**src/rtl/chacha_xor_sequencer.sv**
```systemverilog
// ChaCha20 keystream sequencer: requests 64-byte blocks and XORs them with streaming plaintext.
// Latency: one cycle from plaintext accept to ciphertext valid; plaintext stalls while the output register is blocked or a block is outstanding.
module chacha_xor_sequencer #(
  parameter int DATA_SIZE   = 8,
  parameter int BLOCK_BYTES = 64,
  parameter int CTR_WIDTH   = 32,
  parameter int LEN_WIDTH   = 16
) (
  input  logic                             clk,
  input  logic                             rst_n,
  input  logic                             start,
  input  logic [CTR_WIDTH-1:0]             init_ctr,
  input  logic [LEN_WIDTH-1:0]             msg_len,
  output logic                             ks_req,
  output logic [CTR_WIDTH-1:0]             ks_ctr,
  input  logic                             ks_ack,
  input  logic [BLOCK_BYTES*DATA_SIZE-1:0] ks_block,
  input  logic                             pt_valid,
  output logic                             pt_ready,
  input  logic [DATA_SIZE-1:0]             pt_data,
  output logic                             ct_valid,
  input  logic                             ct_ready,
  output logic [DATA_SIZE-1:0]             ct_data,
  output logic                             ct_last,
  output logic                             busy,
  output logic                             done,
  output logic                             ctr_err
);

  localparam int IDX_W = $clog2(BLOCK_BYTES);
  localparam logic [IDX_W-1:0] LAST_IDX = IDX_W'(BLOCK_BYTES - 1);

  typedef enum logic [1:0] {
    IDLE  = 2'd0,
    REQ   = 2'd1,
    XOR   = 2'd2,
    FLUSH = 2'd3
  } state_t;

  state_t                           state;
  logic [IDX_W-1:0]                 idx;
  logic [LEN_WIDTH-1:0]             remaining;
  logic [BLOCK_BYTES*DATA_SIZE-1:0] block_q;
  logic [DATA_SIZE-1:0]             ks_byte;
  logic                             pt_fire;
  logic                             ct_fire;
  logic                             last_byte;

  assign ks_req    = (state == REQ);
  assign busy      = (state != IDLE);
  assign pt_ready  = (state == XOR) && (!ct_valid || ct_ready);
  assign pt_fire   = pt_valid && pt_ready;
  assign ct_fire   = ct_valid && ct_ready;
  assign last_byte = (remaining == LEN_WIDTH'(1));
  assign ks_byte   = block_q[int'(idx)*DATA_SIZE +: DATA_SIZE];

  always_ff @(posedge clk or negedge rst_n) begin
    if (!rst_n) begin
      state     <= IDLE;
      idx       <= '0;
      remaining <= '0;
      block_q   <= '0;
      ks_ctr    <= '0;
      ct_valid  <= 1'b0;
      ct_data   <= '0;
      ct_last   <= 1'b0;
      done      <= 1'b0;
      ctr_err   <= 1'b0;
    end else begin
      done    <= 1'b0;
      ctr_err <= 1'b0;

      // The output register drains in every state; a new byte below overrides this.
      if (ct_fire) begin
        ct_valid <= 1'b0;
        ct_last  <= 1'b0;
      end

      case (state)
        IDLE: begin
          if (start) begin
            if (msg_len == '0) begin
              done <= 1'b1;
            end else begin
              state     <= REQ;
              ks_ctr    <= init_ctr;
              remaining <= msg_len;
              idx       <= '0;
            end
          end
        end

        REQ: begin
          if (ks_ack) begin
            block_q <= ks_block;
            state   <= XOR;
          end
        end

        XOR: begin
          if (pt_fire) begin
            ct_data   <= pt_data ^ ks_byte;
            ct_valid  <= 1'b1;
            ct_last   <= last_byte;
            idx       <= idx + IDX_W'(1);
            remaining <= remaining - LEN_WIDTH'(1);
            if (last_byte) begin
              state <= FLUSH;
            end else if (idx == LAST_IDX) begin
              // Counter must never wrap: abort rather than reuse keystream.
              if (&ks_ctr) begin
                ctr_err <= 1'b1;
                state   <= IDLE;
              end else begin
                ks_ctr <= ks_ctr + CTR_WIDTH'(1);
                state  <= REQ;
              end
            end
          end
        end

        FLUSH: begin
          if (ct_fire && ct_last) begin
            done  <= 1'b1;
            state <= IDLE;
          end
        end

        default: state <= IDLE;
      endcase
    end
  end

endmodule

```
**config.mk**
```make
export PLATFORM = ihp-sg13g2
export DESIGN_NAME = chacha_xor_sequencer
export DESIGN_NICKNAME = d
export VERILOG_FILES = /design/src/rtl/chacha_xor_sequencer.sv
export SDC_FILE = /design/constraint.sdc
export NUM_CORES = 1
export LEC_CHECK = 0
export CORE_UTILIZATION = 55
export DETAILED_ROUTE_END_ITERATION = 12
export DONT_BUFFER_PORTS = 1
export PLACE_DENSITY = 0.84
export SYNTH_ARGS = -nofsm -noshare
export SYNTH_HDL_FRONTEND = slang
export SYNTH_SLANG_ARGS = --single-unit
```
**constraint.sdc**
```tcl
create_clock -name clk -period 1.55 [get_ports clk]
set_input_delay 0.155 -clock clk [delete_from_list [all_inputs] [get_ports clk]]
set_output_delay 0.155 -clock clk [all_outputs]
set_load 0.01 [all_outputs]
```
Word level (Yosys, flattened, before mapping)
Index checks and enable logic that the tools add are counted.
- register bits: 580
- bits of input ports: 574
- output and inout bits: 47
- logic and storage cells: 84
- $add $sub $neg: 3
- eq/ne operators: 14
- shift operators: 1
- multiplexer cells: 39
- bitwise gates (word level): 1
- reduce and logical (&&, ||, !) cells: 16
- operator list (operator ; number):
    variable part select 512 x 10 -> 8 bit ; 1
    2-to-1 mux 32 bit ; 6
    one-hot mux 32 bit (2 select lines) ; 1
    2-to-1 mux 16 bit ; 3
    adder 32 x 1 -> 32 bit (second input constant) ; 1
    one-hot mux 16 bit (2 select lines) ; 1
    AND reduction 32 bit ; 1
    2-to-1 mux 6 bit ; 3
    == test 16 x 1 -> 1 bit (second input constant) ; 1
    zero test 16 bit ; 1
    subtractor 16 x 1 -> 16 bit (second input constant) ; 1
    2-to-1 mux 1 bit ; 15
    2-to-1 mux 2 bit ; 7
    inequality test 2 bit (second input constant) ; 6
    one-hot mux 6 bit (2 select lines) ; 1
    one-hot mux 2 bit (4 select lines) ; 1
    bitwise XOR 8 bit ; 1
    AND reduction 7 bit ; 1
    adder 6 x 1 -> 6 bit (second input constant) ; 1
    == test 6 bit (second input constant) ; 1
    AND reduction 6 bit ; 1
    == test 2 bit (second input constant) ; 2
    logical AND 1 bit ; 4
    inequality test 2 x 1 -> 1 bit (second input constant) ; 2
    other kinds (9) ; 11

Logic depth before layout (Yosys ltp)
Gate-level depths: netlist of the first run.
- depth after elaboration: 6
- gate-level depth with buffers: 12
- mapped depth without buffers: 6

Least setup slack after synthesis of the first run
No wires, ideal clock.
- kind: register -> register
- from: reg ks_ctr[2]
- to: reg ks_ctr[30]
- setup time: 0.119 ns
- arrival time: 1.431 ns
- data required time: 1.431 ns
- setup slack: -0.001 ns
- cell stages (with the launch flop): 12
- path buffers: 5
- period minus slack after synthesis: 1.551 ns
- cell sequence: dfrbpq_1 -> buf_8 -> and4_1 -> buf_8 -> and3_1 -> buf_4 -> and4_1 -> buf_8 -> and4_1 -> buf_4 -> nand3_1 -> a21o_1
- word-level cells in the longest chain between the ends: 6
- elaborated cells on any way between the ends: 9
- classes of those cells: add/sub: 1; eq/ne: 1; mux: 5; reduce/logical: 2
- RTL lines (element ; line ; source):
    from (decl) ; 15 ; output logic [CTR_WIDTH-1:0] ks_ctr,
    from (signal assigned) ; 86 ; ks_ctr <= init_ctr;
    from (signal assigned) ; 115 ; ks_ctr <= ks_ctr + CTR_WIDTH'(1);
    adder 32 x 1 -> 32 bit ; 115 ;
    2-to-1 mux 32 bit ; 111 ; if (&ks_ctr) begin
    2-to-1 mux 32 bit ; 109 ; end else if (idx == LAST_IDX) begin
    2-to-1 mux 32 bit ; 107 ; if (last_byte) begin
    2-to-1 mux 32 bit ; 101 ; if (pt_fire) begin
    one-hot mux 32 bit (2 select lines) ; 79 ; case (state)
Several ways; a longest one is shown, not always the timed one. The select of a mux whose other input is x is not followed.
A chain may end at the register's enable or synchronous reset.

Worst setup path after layout of the first run
- from: reg ks_ctr[9]
- to: reg ks_ctr[0]
- word-level cells in the longest chain between the ends: 3
- RTL lines (element ; line):
    AND reduction 32 bit ; 111
    inequality test 2 bit (no line) ; n/a
    AND reduction 7 bit (no line) ; n/a
No other way between the ends.

==> results of run 1 <==
## power groups by stage
stage | registers (W) | clock network, W | logic [W]
2_1_floorplan | 0.0324 | 0 | 0.0148
3_3_place_gp | 0.0337 | 0 | 0.0202
3_5_place_dp | 0.0339 | 0 | 0.0207
4_1_cts | 0.0339 | 0.0137 | 0.0219
5_1_grt | 0.0352 | 0.0147 | 0.0257
6_report | 0.0349 | 0.0143 | 0.0247
## layout by cell type, fill, tap and decap left out, types with 13 or more instances in the layout
cell / count
nand4_1: 28
a21oi_1: 38
mux4_1: 120
inv_1: 38
nand2_1: 56
mux2_1: 559
buf_1: 233
nor2b_1: 14
a22oi_1: 41
buf_8: 56
buf_16: 114
and2_1: 29
nor2_1: 75
nor3_1: 30
o21ai_1: 56
buf_2: 76
a221oi_1: 35
dfrbpq_1: 574
a21o_1: 15
and3_1: 15
nor4_1: 13
nor4_2: 14
nand2b_1: 18
dlygate4sd3_1: 560
buf_4: 28
nand3_1: 37
## layout make-up
class                   count  area (sq um)
flip-flops and latches    580         28400
fillers                  2863         24100
multi-input cells        1260         20700
repair buffers            970         14000
clock buffers              97          4400
inverters                  40           221
clock inverters             1          10.9
diodes                      1          5.44
## worst min path at each step
stage / end
after floorplan: block_q[0]
after global placement: ks_ctr[31]
after detailed placement: ks_ctr[1]
after CTS: remaining[14]
after global routing: ct_data[7]
final: block_q[73]
## cell families (layout without fill, tap and decap cells)
family | Yosys count | in the layout
buffers and inverters | 231 | 1108
xor gates and xnor gates | 2 | 2
DFF | 580 | 580
AOI/OAI and AO/OA | 189 | 189
and+or+nand+nor | 388 | 388
other | 0 | 1
muxes | 681 | 681
## worst max-delay path: cells and delay by family (launching register included)
family	cells	cell delay, ns
buf+inv	2	0.30
compound gates	1	0.21
simple gates	5	0.87
flops	1	0.19
## metal layers
metal	GRT usage, %	wire length [um]
Metal2	43.7	81900
Metal3	24.5	67400
Metal4	1.96	21800
Metal5	0.0266	694
## state kept, by name (all words and copies together) (netlist names)
signal     flops
idx            6
ct_valid       1
state          2
block_q      512
ct_data        8
done           1
ctr_err        1
ks_ctr        32
ct_last        1
remaining     16
## what timing repair did
item	4_1_cts	5_1_grt
endpoints found under the hold margin	559	143
pin swaps	5	82
endpoints found under the setup margin	9	426
hold buffers	469	92
gates resized for setup	8	95
gates cloned	0	0
setup buffers	3	51
## metrics by stage
stage,util [%],setup TNS [ns]
after detailed placement,57.7,-0.223
final,73.7,-6.11
after global routing,73.7,-9.78
after floorplan,-,0
after global placement,57.7,-0.0238
after CTS,70.9,-0.0311
==> results.md, run 1 <==
* Outcome: finished, violations left
* Failing checks: hold timing, fanout limit, setup timing
* Max-Cap Viols at 0
* Internal power at between 0.05 and 0.06 W
* Net switching power at 0.0205 W
* Slowest CP cell: nor4_2
* Seq pwr share at between 40% and 50%
* Post-Syn Area at 0.0510 sq mm
* Placed Cells at about 2.2k
* CTS root buf: buf_16
* Critical-path maximum fanout at 6
* Area grow syn2layout at 32.9%
* H-tree levels at 4
* Gpl congestion at 0.642
* Share of layout cells above drive strength 1 at ~11%
* Max-slew violations at 0
* Vias in the first global route at 22.4k
* Via density at 8.52
* Compound-Gate Fraction of Synth Area at 4.01%
* ANT nets after route at 0
* Simple-gate portion of the synthesized area at roughly 7%
* Worst Max-Slew Pin Slew at 2.16 ns
* Horiz. Die Dim at 339 um
* FF-to-FF End: ks_ctr[0]
* Largest family of logic cells by synthesized area: multiplexers
* Net Count, Synth at 2,645
* Area of the core at 0.0919 sq mm
* Max_slew headroom at 13.7%
* Leakage at 2350 nW
* # DRC at 0
* Worst setup EP type: register
* CP arrival at ~1.9 ns
* Required @ worst endpoint at 1.73 ns
* Synth Register Bits at 580
* TritonRoute pass-1 iters at 5
* Pins over their fanout limit at 4
* Final setup fails at 131
* Tapcells at 0
* Setup Skew at 0.0356 ns
* Unrepaired setup endpoints after global routing: true
* TritonCTS buffer count at 90
* Die Area at 0.115 sq mm
* Clock power frac at 19.3%
* Area of placed instances at 0.0530 sq mm
* FMAX at just under 0.6 GHz
* Global Route Usage Sum at 17.0%
* Fin cells at 2,949
* Yosys cell types at 36
* Setup crit start: ks_ctr[9]
* WL final at 172,000 um
* Port Buffer Count at 0
* Die Y at between 300 and 400 um
* Dpl ws at -0.0594 ns
* Initial drt markers at 3,466
* Initial antenna violation count at 1
* Clock sink count at a little under 600
* Ports at 621
* Critical path class: register to register
* Worst path cell trace: nand3_1 -> nor4_2 -> nand4_1 -> o21ai_1 -> buf_4 -> buf_8 -> or4_1 -> nand3_1
* Top_reg_cell synth: dfrbpq_1
* Xor-xnor portion of the synthesized cell area at 0.0570%
* R2R Path Start: ks_ctr[9]
* First-pass GRT wire length at about 220,000 um
* WHS at -0.0572 ns
* Max incr delay on CP at 0.24 ns
* Minimum clock period at 1.71 ns
* Peak VDD IR at 0.0153 V
* Synth area leaders: dfrbpq_1 (56%), mux2_1 (20%), mux4_1 (9.0%)
* Final worst slack at -0.161 ns
* HP Class: input port to asynchronous set/reset pin
* CTS tree: built
* CP Capture Point: ks_ctr[0]
* Worst R2R Path Depth at 8
* Starting density of the core at 55.5%
* Switching share of power at 27.8%
* Top-count cell post-synth: dfrbpq_1
* Final cycle utilization of the critical path at 110%
* Gate Count Post-Synth at 2,071
* Most frequent CP cell: nand3_1
* Combinational Power Share at between 30% and 40%
* Multiplexer share of the synthesized area at 28.9%
* Clk Latency, worst-skew pair at 0.35 ns
* Final Net Count at 3,516
* Final hold violations at 44
* Clock Path Buffers at 3
* Area leader, netlist: dfrbpq_1
* Placement row count at 80
* R2r setup slk at -0.16 ns
* Gr ovfl total at 0
* Power per cell area at 1090 mW/mm^2
* Setup crit start kind: register
* Largest net degree at the start of global routing at around 580
* Final instance area at between 0.06 and 0.07 sq mm
* DPL Wire Length at 101,000 um
* Seq/Total Area, Yosys at a little under three fifths
* Synth cell count leaders: dfrbpq_1 (580), mux2_1 (561), mux4_1 (120)
* Synth top area share at a little under three fifths
* CTS clock-pin slew for the worst setup and hold paths at 0.03 ns
* Syn Area/Cell at 24.6 sq um
* Per-cell routed wire length at 58.3 um
* DR vias at 25.1k
* Total power at around 0.074 W
* Synth warn at 1
(Power assumes the default switching activity.)
==> run 2: changes to the inputs <==
--- a/config.mk
+++ b/config.mk
@@ -5,10 +5,12 @@
 export SDC_FILE = /design/constraint.sdc
 export NUM_CORES = 1
 export LEC_CHECK = 0
-export CORE_UTILIZATION = 55
+export CELL_PAD_IN_SITES_DETAIL_PLACEMENT = 1
+export CELL_PAD_IN_SITES_GLOBAL_PLACEMENT = 2
+export CORE_UTILIZATION = 41
 export DETAILED_ROUTE_END_ITERATION = 12
 export DONT_BUFFER_PORTS = 1
-export PLACE_DENSITY = 0.84
+export PLACE_DENSITY = 0.86
 export SYNTH_ARGS = -nofsm -noshare
 export SYNTH_HDL_FRONTEND = slang
 export SYNTH_SLANG_ARGS = --single-unit
==> run 2 against run 1 <==
  * The run still ends with hold timing, fanout limit, setup timing unresolved
  * Die area rose by 30%
  * First-iteration DRC count decreased by 22%
  * Count of clock-buffer cells in the layout did not move
  * Maximum frequency fell by 5.0%
  * Flip-flop and latch count unchanged
  * Critical path type unchanged
  * Largest power group unchanged
==> results.md, run 2 (synthesis results as in run 1) <==
* Outcome: finished, violations left
* Failing checks: hold timing, fanout limit, setup timing
* CP arrival at 2.01 ns
* Gr ovfl total at 0
* Final worst slack at -0.251 ns
* Max_slew headroom at around 66%
* FMAX at 0.555 GHz
* Final core occ at between 50% and 60%
* Register Area at 0.0284 sq mm
* First-pass GRT wire length at about 230,000 um
* Pins over their fanout limit at 4
* Largest net degree at the start of global routing at 581
* Commonest non-fill, non-tap cell in the layout: dfrbpq_1
* Initial antenna violation count at 7
* Gpl congestion at 0.626
* Top Registers: block_q: 512 flops, ks_ctr: 32 flops, remaining: 16 flops
* TNS Setup at -1.49 ns
* H-tree levels at 4
* Port Buffer Count at 0
* ANT nets after route at 0
* Final Net Count at 3,511
* Starting density of the core at 41.6%
* Clock Path Buffers at 3
* Most frequent cells in the layout: dfrbpq_1 (575), dlygate4sd3_1 (561), mux2_1 (559)
* Final cycle utilization of the critical path at 116%
* Initial drt markers at ~2.7k
* Per-cell routed wire length at ~64 um
* Unrepaired setup endpoints after global routing: true
* Clk Latency, worst-skew pair at 0.36 ns
* Final hold violations at 27
* DR vias at 24.3k
* Number of fill cells at slightly below 7k
* Setup Skew at around 0.023 ns
* CTS root buf: buf_16
* Worst Max-Slew Pin Slew at 0.846 ns
* Critical-path maximum fanout at 7
* Max-Cap Viols at 0
* Die Area at 0.150 sq mm
* # DRC at 0
* Reg with most FFs: block_q
* HP Class: input port to asynchronous set/reset pin
* WL final at 189,000 um
* Ports at between 600 and 700
* Global Route Usage Sum at 13.8%
* TritonCTS buffer count at 90
* Peak VDD IR at 0.0173 V
* Power per cell area at 1110 mW/mm^2
* Required @ worst endpoint at 1.76 ns
* Worst setup EP type: register
* TritonRoute pass-1 iters at 5
* Via density at between 8 and 9
* CTS clock-pin slew for the worst setup and hold paths at 0.03 ns
* Tapcells at 0
* Area of the multi-input gates at about 0.021 sq mm
* Clock sink count at 580
* DPL Wire Length at 108,000 um
* WHS at -0.0913 ns
* Final setup fails at 26
* Die Y at 388 um
* Area of the core at 0.123 sq mm
* Setup crit start kind: register
* Placement row count at 92
* CTS tree: built
* Vias in the first global route at 22.8k
* Horiz. Die Dim at 388 um
* Share of layout cells above drive strength 1 at 11.6%
* Critical path class: register to register
* Dpl ws at -0.195 ns
* Max-slew violations at 0
* Area grow syn2layout at 32.9%
* Leakage at just under 4000 nW
* Minimum clock period at 1.80 ns
* Max reg flops at 512
run 2: changes by cell type in the layout (fill, tap and decap cells not counted), sizes merged:
cell and delta:
antennanp +1, dlygate4sd3 +1, buf -6
run 2: routing by layer:
metal / share of wire, % / vias to the layer above / wire, um / GRT usage, %
Metal1: - / 10000 / - / -
Metal3: 40 / 1493 / 75400 / 20.6
Metal2: 52 / 12800 / 97200 / 35.2
Metal5: 0.17 / - / 316 / 0.0501
Metal4: 8.3 / 50 / 15600 / 0.871
run 2: final timing paths:
| check | slack [ns] | endpoint | cells past startpoint | start |
|---|---|---|---|---|
| worst max-delay path | -0.25 | ct_data[6] | 9 | idx[2] |
| worst min-delay path | -0.09 | block_q[139] | 0 | rst_n |
| worst max register to register | -0.25 | ct_data[6] | 9 | idx[2] |
| worst min register to register | 0.32 | block_q[24] | 1 | block_q[24] |
| max in group asynchronous | 0.63 | block_q[423] | 2 | rst_n |
| min in group clk | 0.06 | ks_ctr[7] | 3 | init_ctr[7] |
run 2: area by class of cell:
cell class,instances,share of cell area [%]
Sequential cell,580,42.0
Timing Repair Buffer,965,20.6
Multi-Input combinational cell,1260,30.6
Inverter,40,0.324
Clock inverter,1,0.0161
Antenna cell,2,0.0161
Clock buffer,97,6.49
run 2: what timing repair did:
action | in CTS | in global routing
hold buffers | 472 | 89
pin swaps | 13 | 61
setup endpoints to repair | 33 | 510
gates cloned | 0 | 1
setup buffers | 8 | 28
hold endpoints to repair | 566 | 118
resized for setup | 32 | 104
run 2: worst max-delay path: stages, from the launching register on:
cell      delay [ns]
dfrbpq_2        0.22
buf_16          0.11
buf_16          0.09
buf_8           0.09
mux4_1          0.27
mux4_1          0.28
a22oi_1         0.21
buf_1           0.14
nand4_1         0.18
nand3_1         0.08
run 2: power breakdown:
group,total (W),switching [W],internal (W)
clock,0.0145,0.00540,0.00911
sequential,0.0350,0.00447,0.0306
combinational,0.0254,0.0118,0.0137
run 2: stage by stage:
stage	area [sq um]	total power, W	std cells
CTS	65300	0.0704	2827
floorplan	51000	0.0473	2071
global route	67700	0.0769	2945
global placement	53000	0.0546	2249
finish	67700	0.0750	2945
detailed placement	53000	0.0553	2249
==> run 3: changes to the inputs <==
--- a/config.mk
+++ b/config.mk
@@ -11,6 +11,7 @@
 export DETAILED_ROUTE_END_ITERATION = 12
 export DONT_BUFFER_PORTS = 1
 export PLACE_DENSITY = 0.86
+export SKIP_LAST_GASP = 1
 export SYNTH_ARGS = -nofsm -noshare
 export SYNTH_HDL_FRONTEND = slang
 export SYNTH_SLANG_ARGS = --single-unit
==> run 3 against run 2 <==
  * The flow still finishes with violations (hold timing, fanout limit, setup timing)
  * Via count decreased by 0.17%
  * Routed wire length increased by 0.38%
  * Combinational power about the same
  * Final cell count about the same
  * Die area unchanged
  * First-iteration DRC count decreased by 7.3%
  * Count of clock-buffer cells in the layout unchanged
  * Worst hold slack improved by 0.0018 ns
  * Global-route usage unchanged
  * Cell area about the same
  * Critical path type unchanged
  * Critical endpoint is now ct_data[3]
  * Largest cell class unchanged
==> results.md, run 3 (synthesis results as in run 1) <==
* FMAX at 0.560 GHz
* Clock Path Buffers at 3
* TritonRoute pass-1 iters at 5
* Slowest CP cell: dfrbpq_1
* Die Y at ~390 um
* CTS tree: built
* First-pass GRT wire length at 226,000 um
* Seq pwr share at 46.7%
* DR vias at 24.3k
* Clock sink count at 580
* Critical path class: register to register
* Global Route Usage Sum at 13.8%
* CTS root buf: buf_16
* Combinational Power Share at 33.9%
* Initial antenna violation count at 7
* CTS clock-pin slew for the worst setup and hold paths at 0.03 ns
* Final core occ at between 50% and 60%
* Port Buffer Count at 0
* Vias in the first global route at between 20k and 25k
* Commonest non-fill, non-tap cell in the layout: dfrbpq_1
* Internal power at around 0.053 W
* Pins over their fanout limit at 4
* Max-Cap Viols at 0
* Share of layout cells above drive strength 1 at 11.4%
* Power per cell area at 1110 mW/mm^2
* Failing checks: hold timing, fanout limit, setup timing
* Max reg flops at 512
* Final Net Count at 3,511
* Peak VDD IR at ~0.017 V
* Tapcells at 0
* Horiz. Die Dim at 388 um
* Area grow syn2layout at 32.8%
* Gr ovfl total at 0
* WHS at -0.0895 ns
* Gpl congestion at 0.626
* Minimum clock period at ~1.8 ns
* Worst R2R Path Depth at 10
* Placement row count at 92
* CP arrival at 2.00 ns
* Clock power frac at about a fifth
* Net switching power at 0.0217 W
* Dpl ws at -0.195 ns
* Top Registers: block_q: 512 flops, ks_ctr: 32 flops, remaining: 16 flops
* H-tree levels at 4
* WL final at around 190,000 um
* TritonCTS buffer count at 90
* Max-slew violations at 0
* Starting density of the core at about two fifths
* Final cycle utilization of the critical path at 115%
* Max_slew headroom at 65.0%
* Register Area at 0.0284 sq mm
* Ports at 621
* Critical-path maximum fanout at 8
* Per-cell routed wire length at 64.2 um
* Worst Max-Slew Pin Slew at between 0.8 and 0.9 ns
* Worst setup EP type: register
* Final setup fails at 29
* Unrepaired setup endpoints after global routing: true
* Area of the multi-input gates at approximately 0.021 sq mm
* Number of fill cells at roughly 6.8k
* Required @ worst endpoint at 1.77 ns
* Die Area at 0.150 sq mm
* Initial drt markers at 2,506
* Clk Latency, worst-skew pair at 0.35 ns
* DPL Wire Length at 108,000 um
* ANT nets after route at 0
* # DRC at 0
* Via density at 8.24
* Outcome: finished, violations left
* Setup Skew at between 0.015 and 0.02 ns
* Most frequent cells in the layout: dfrbpq_1 (575), dlygate4sd3_1 (561), mux2_1 (560)
* Area of the core at 0.123 sq mm
* Final hold violations at 27
* Switching share of power at between 20 and 30%
* Max incr delay on CP at 0.24 ns
* Largest net degree at the start of global routing at 581
* Setup crit start kind: register
* Reg with most FFs: block_q
* Leakage at 3840 nW
* Worst path cell trace: buf_8 -> buf_1 -> buf_4 -> mux4_1 -> a22oi_1 -> a21oi_1 -> nor4_2 -> buf_2 -> xor2_1 -> o21ai_1
* HP Class: input port to asynchronous set/reset pin
* Final worst slack at -0.234 ns
==> run 3: cell count changes in the layout (fill, tap and decap cells not counted) <==
cell	previous run	this run
antennanp	2	4
buf_1	221	225
mux2_2	2	1
buf_16	111	110
buf_2	75	72
a21oi_1	35	36
a21oi_2	7	6
mux2_1	559	560
==> run 3: worst paths after layout <==
kind / start / to / slack (ns)
hold reg to reg: block_q[24] / block_q[24] / 0.32
setup / recovery: idx[0] / ct_data[3] / -0.23
setup reg to reg: idx[0] / ct_data[3] / -0.23
max in group asynchronous: rst_n / block_q[510] / 0.68
min in group clk: init_ctr[14] / ks_ctr[14] / 0.06
hold / removal: rst_n / block_q[139] / -0.09
==> run 3: critical path, delay by kind of cell, from the launching register on <==
kind | cells | cell delay [ns]
compound gates | 3 | 0.40
xor+xnor | 1 | 0.11
simple gates | 1 | 0.19
flops | 1 | 0.24
mux | 1 | 0.20
buf+inv | 4 | 0.53
==> run 3: repair_timing <==
| item | 4_1_cts | 5_1_grt |
|---|---|---|
| setup buffers | 8 | 28 |
| hold buffers | 472 | 89 |
| gates resized for setup | 32 | 96 |
| endpoints found under the setup margin | 33 | 510 |
| cloned | 0 | 1 |
| hold endpoints to repair | 566 | 118 |
| pin swaps | 13 | 61 |
==> run 3: area by class of cell <==
| cell class | instances | area share [%] |
|---|---|---|
| flip-flops and latches | 580 | 42.0 |
| multi-input cells | 1260 | 30.6 |
| repair buffers | 965 | 20.6 |
| clock buffers | 97 | 6.50 |
| inverters | 40 | 0.324 |
| diodes | 4 | 0.0322 |
| clock inverters | 1 | 0.0161 |
==> run 3: power by group through the flow <==
stage | logic [W] | clock network (W) | registers [W]
finish | 0.0255 | 0.0145 | 0.0351
global route | 0.0266 | 0.0149 | 0.0355
CTS | 0.0228 | 0.0138 | 0.0338
detailed placement | 0.0214 | 0 | 0.0339
global placement | 0.0209 | 0 | 0.0336
floorplan | 0.0148 | 0 | 0.0324
==> run 3: through the flow <==
step                hold WS [ns]  std cells  power [W]  setup TNS, ns  area [sq um]
finish                   -0.0895       2947     0.0751          -1.74         67700
global route              -0.190       2946     0.0769         -29.94         67700
CTS                      -0.0920       2827     0.0704         -0.230         65300
detailed placement         0.272       2249     0.0553          -2.93         53000
global placement           0.273       2249     0.0546          -1.27         53000
floorplan                  0.252       2071     0.0473              0         51000
==> run 3: per-layer routing <==
layer   wire (um)  vias up  track usage [%]
Metal5        106        -           0.0501
Metal4      15800       24            0.871
Metal3      75400     1562             20.6
Metal2      98000    12700             35.2
Metal1          -    10000                -
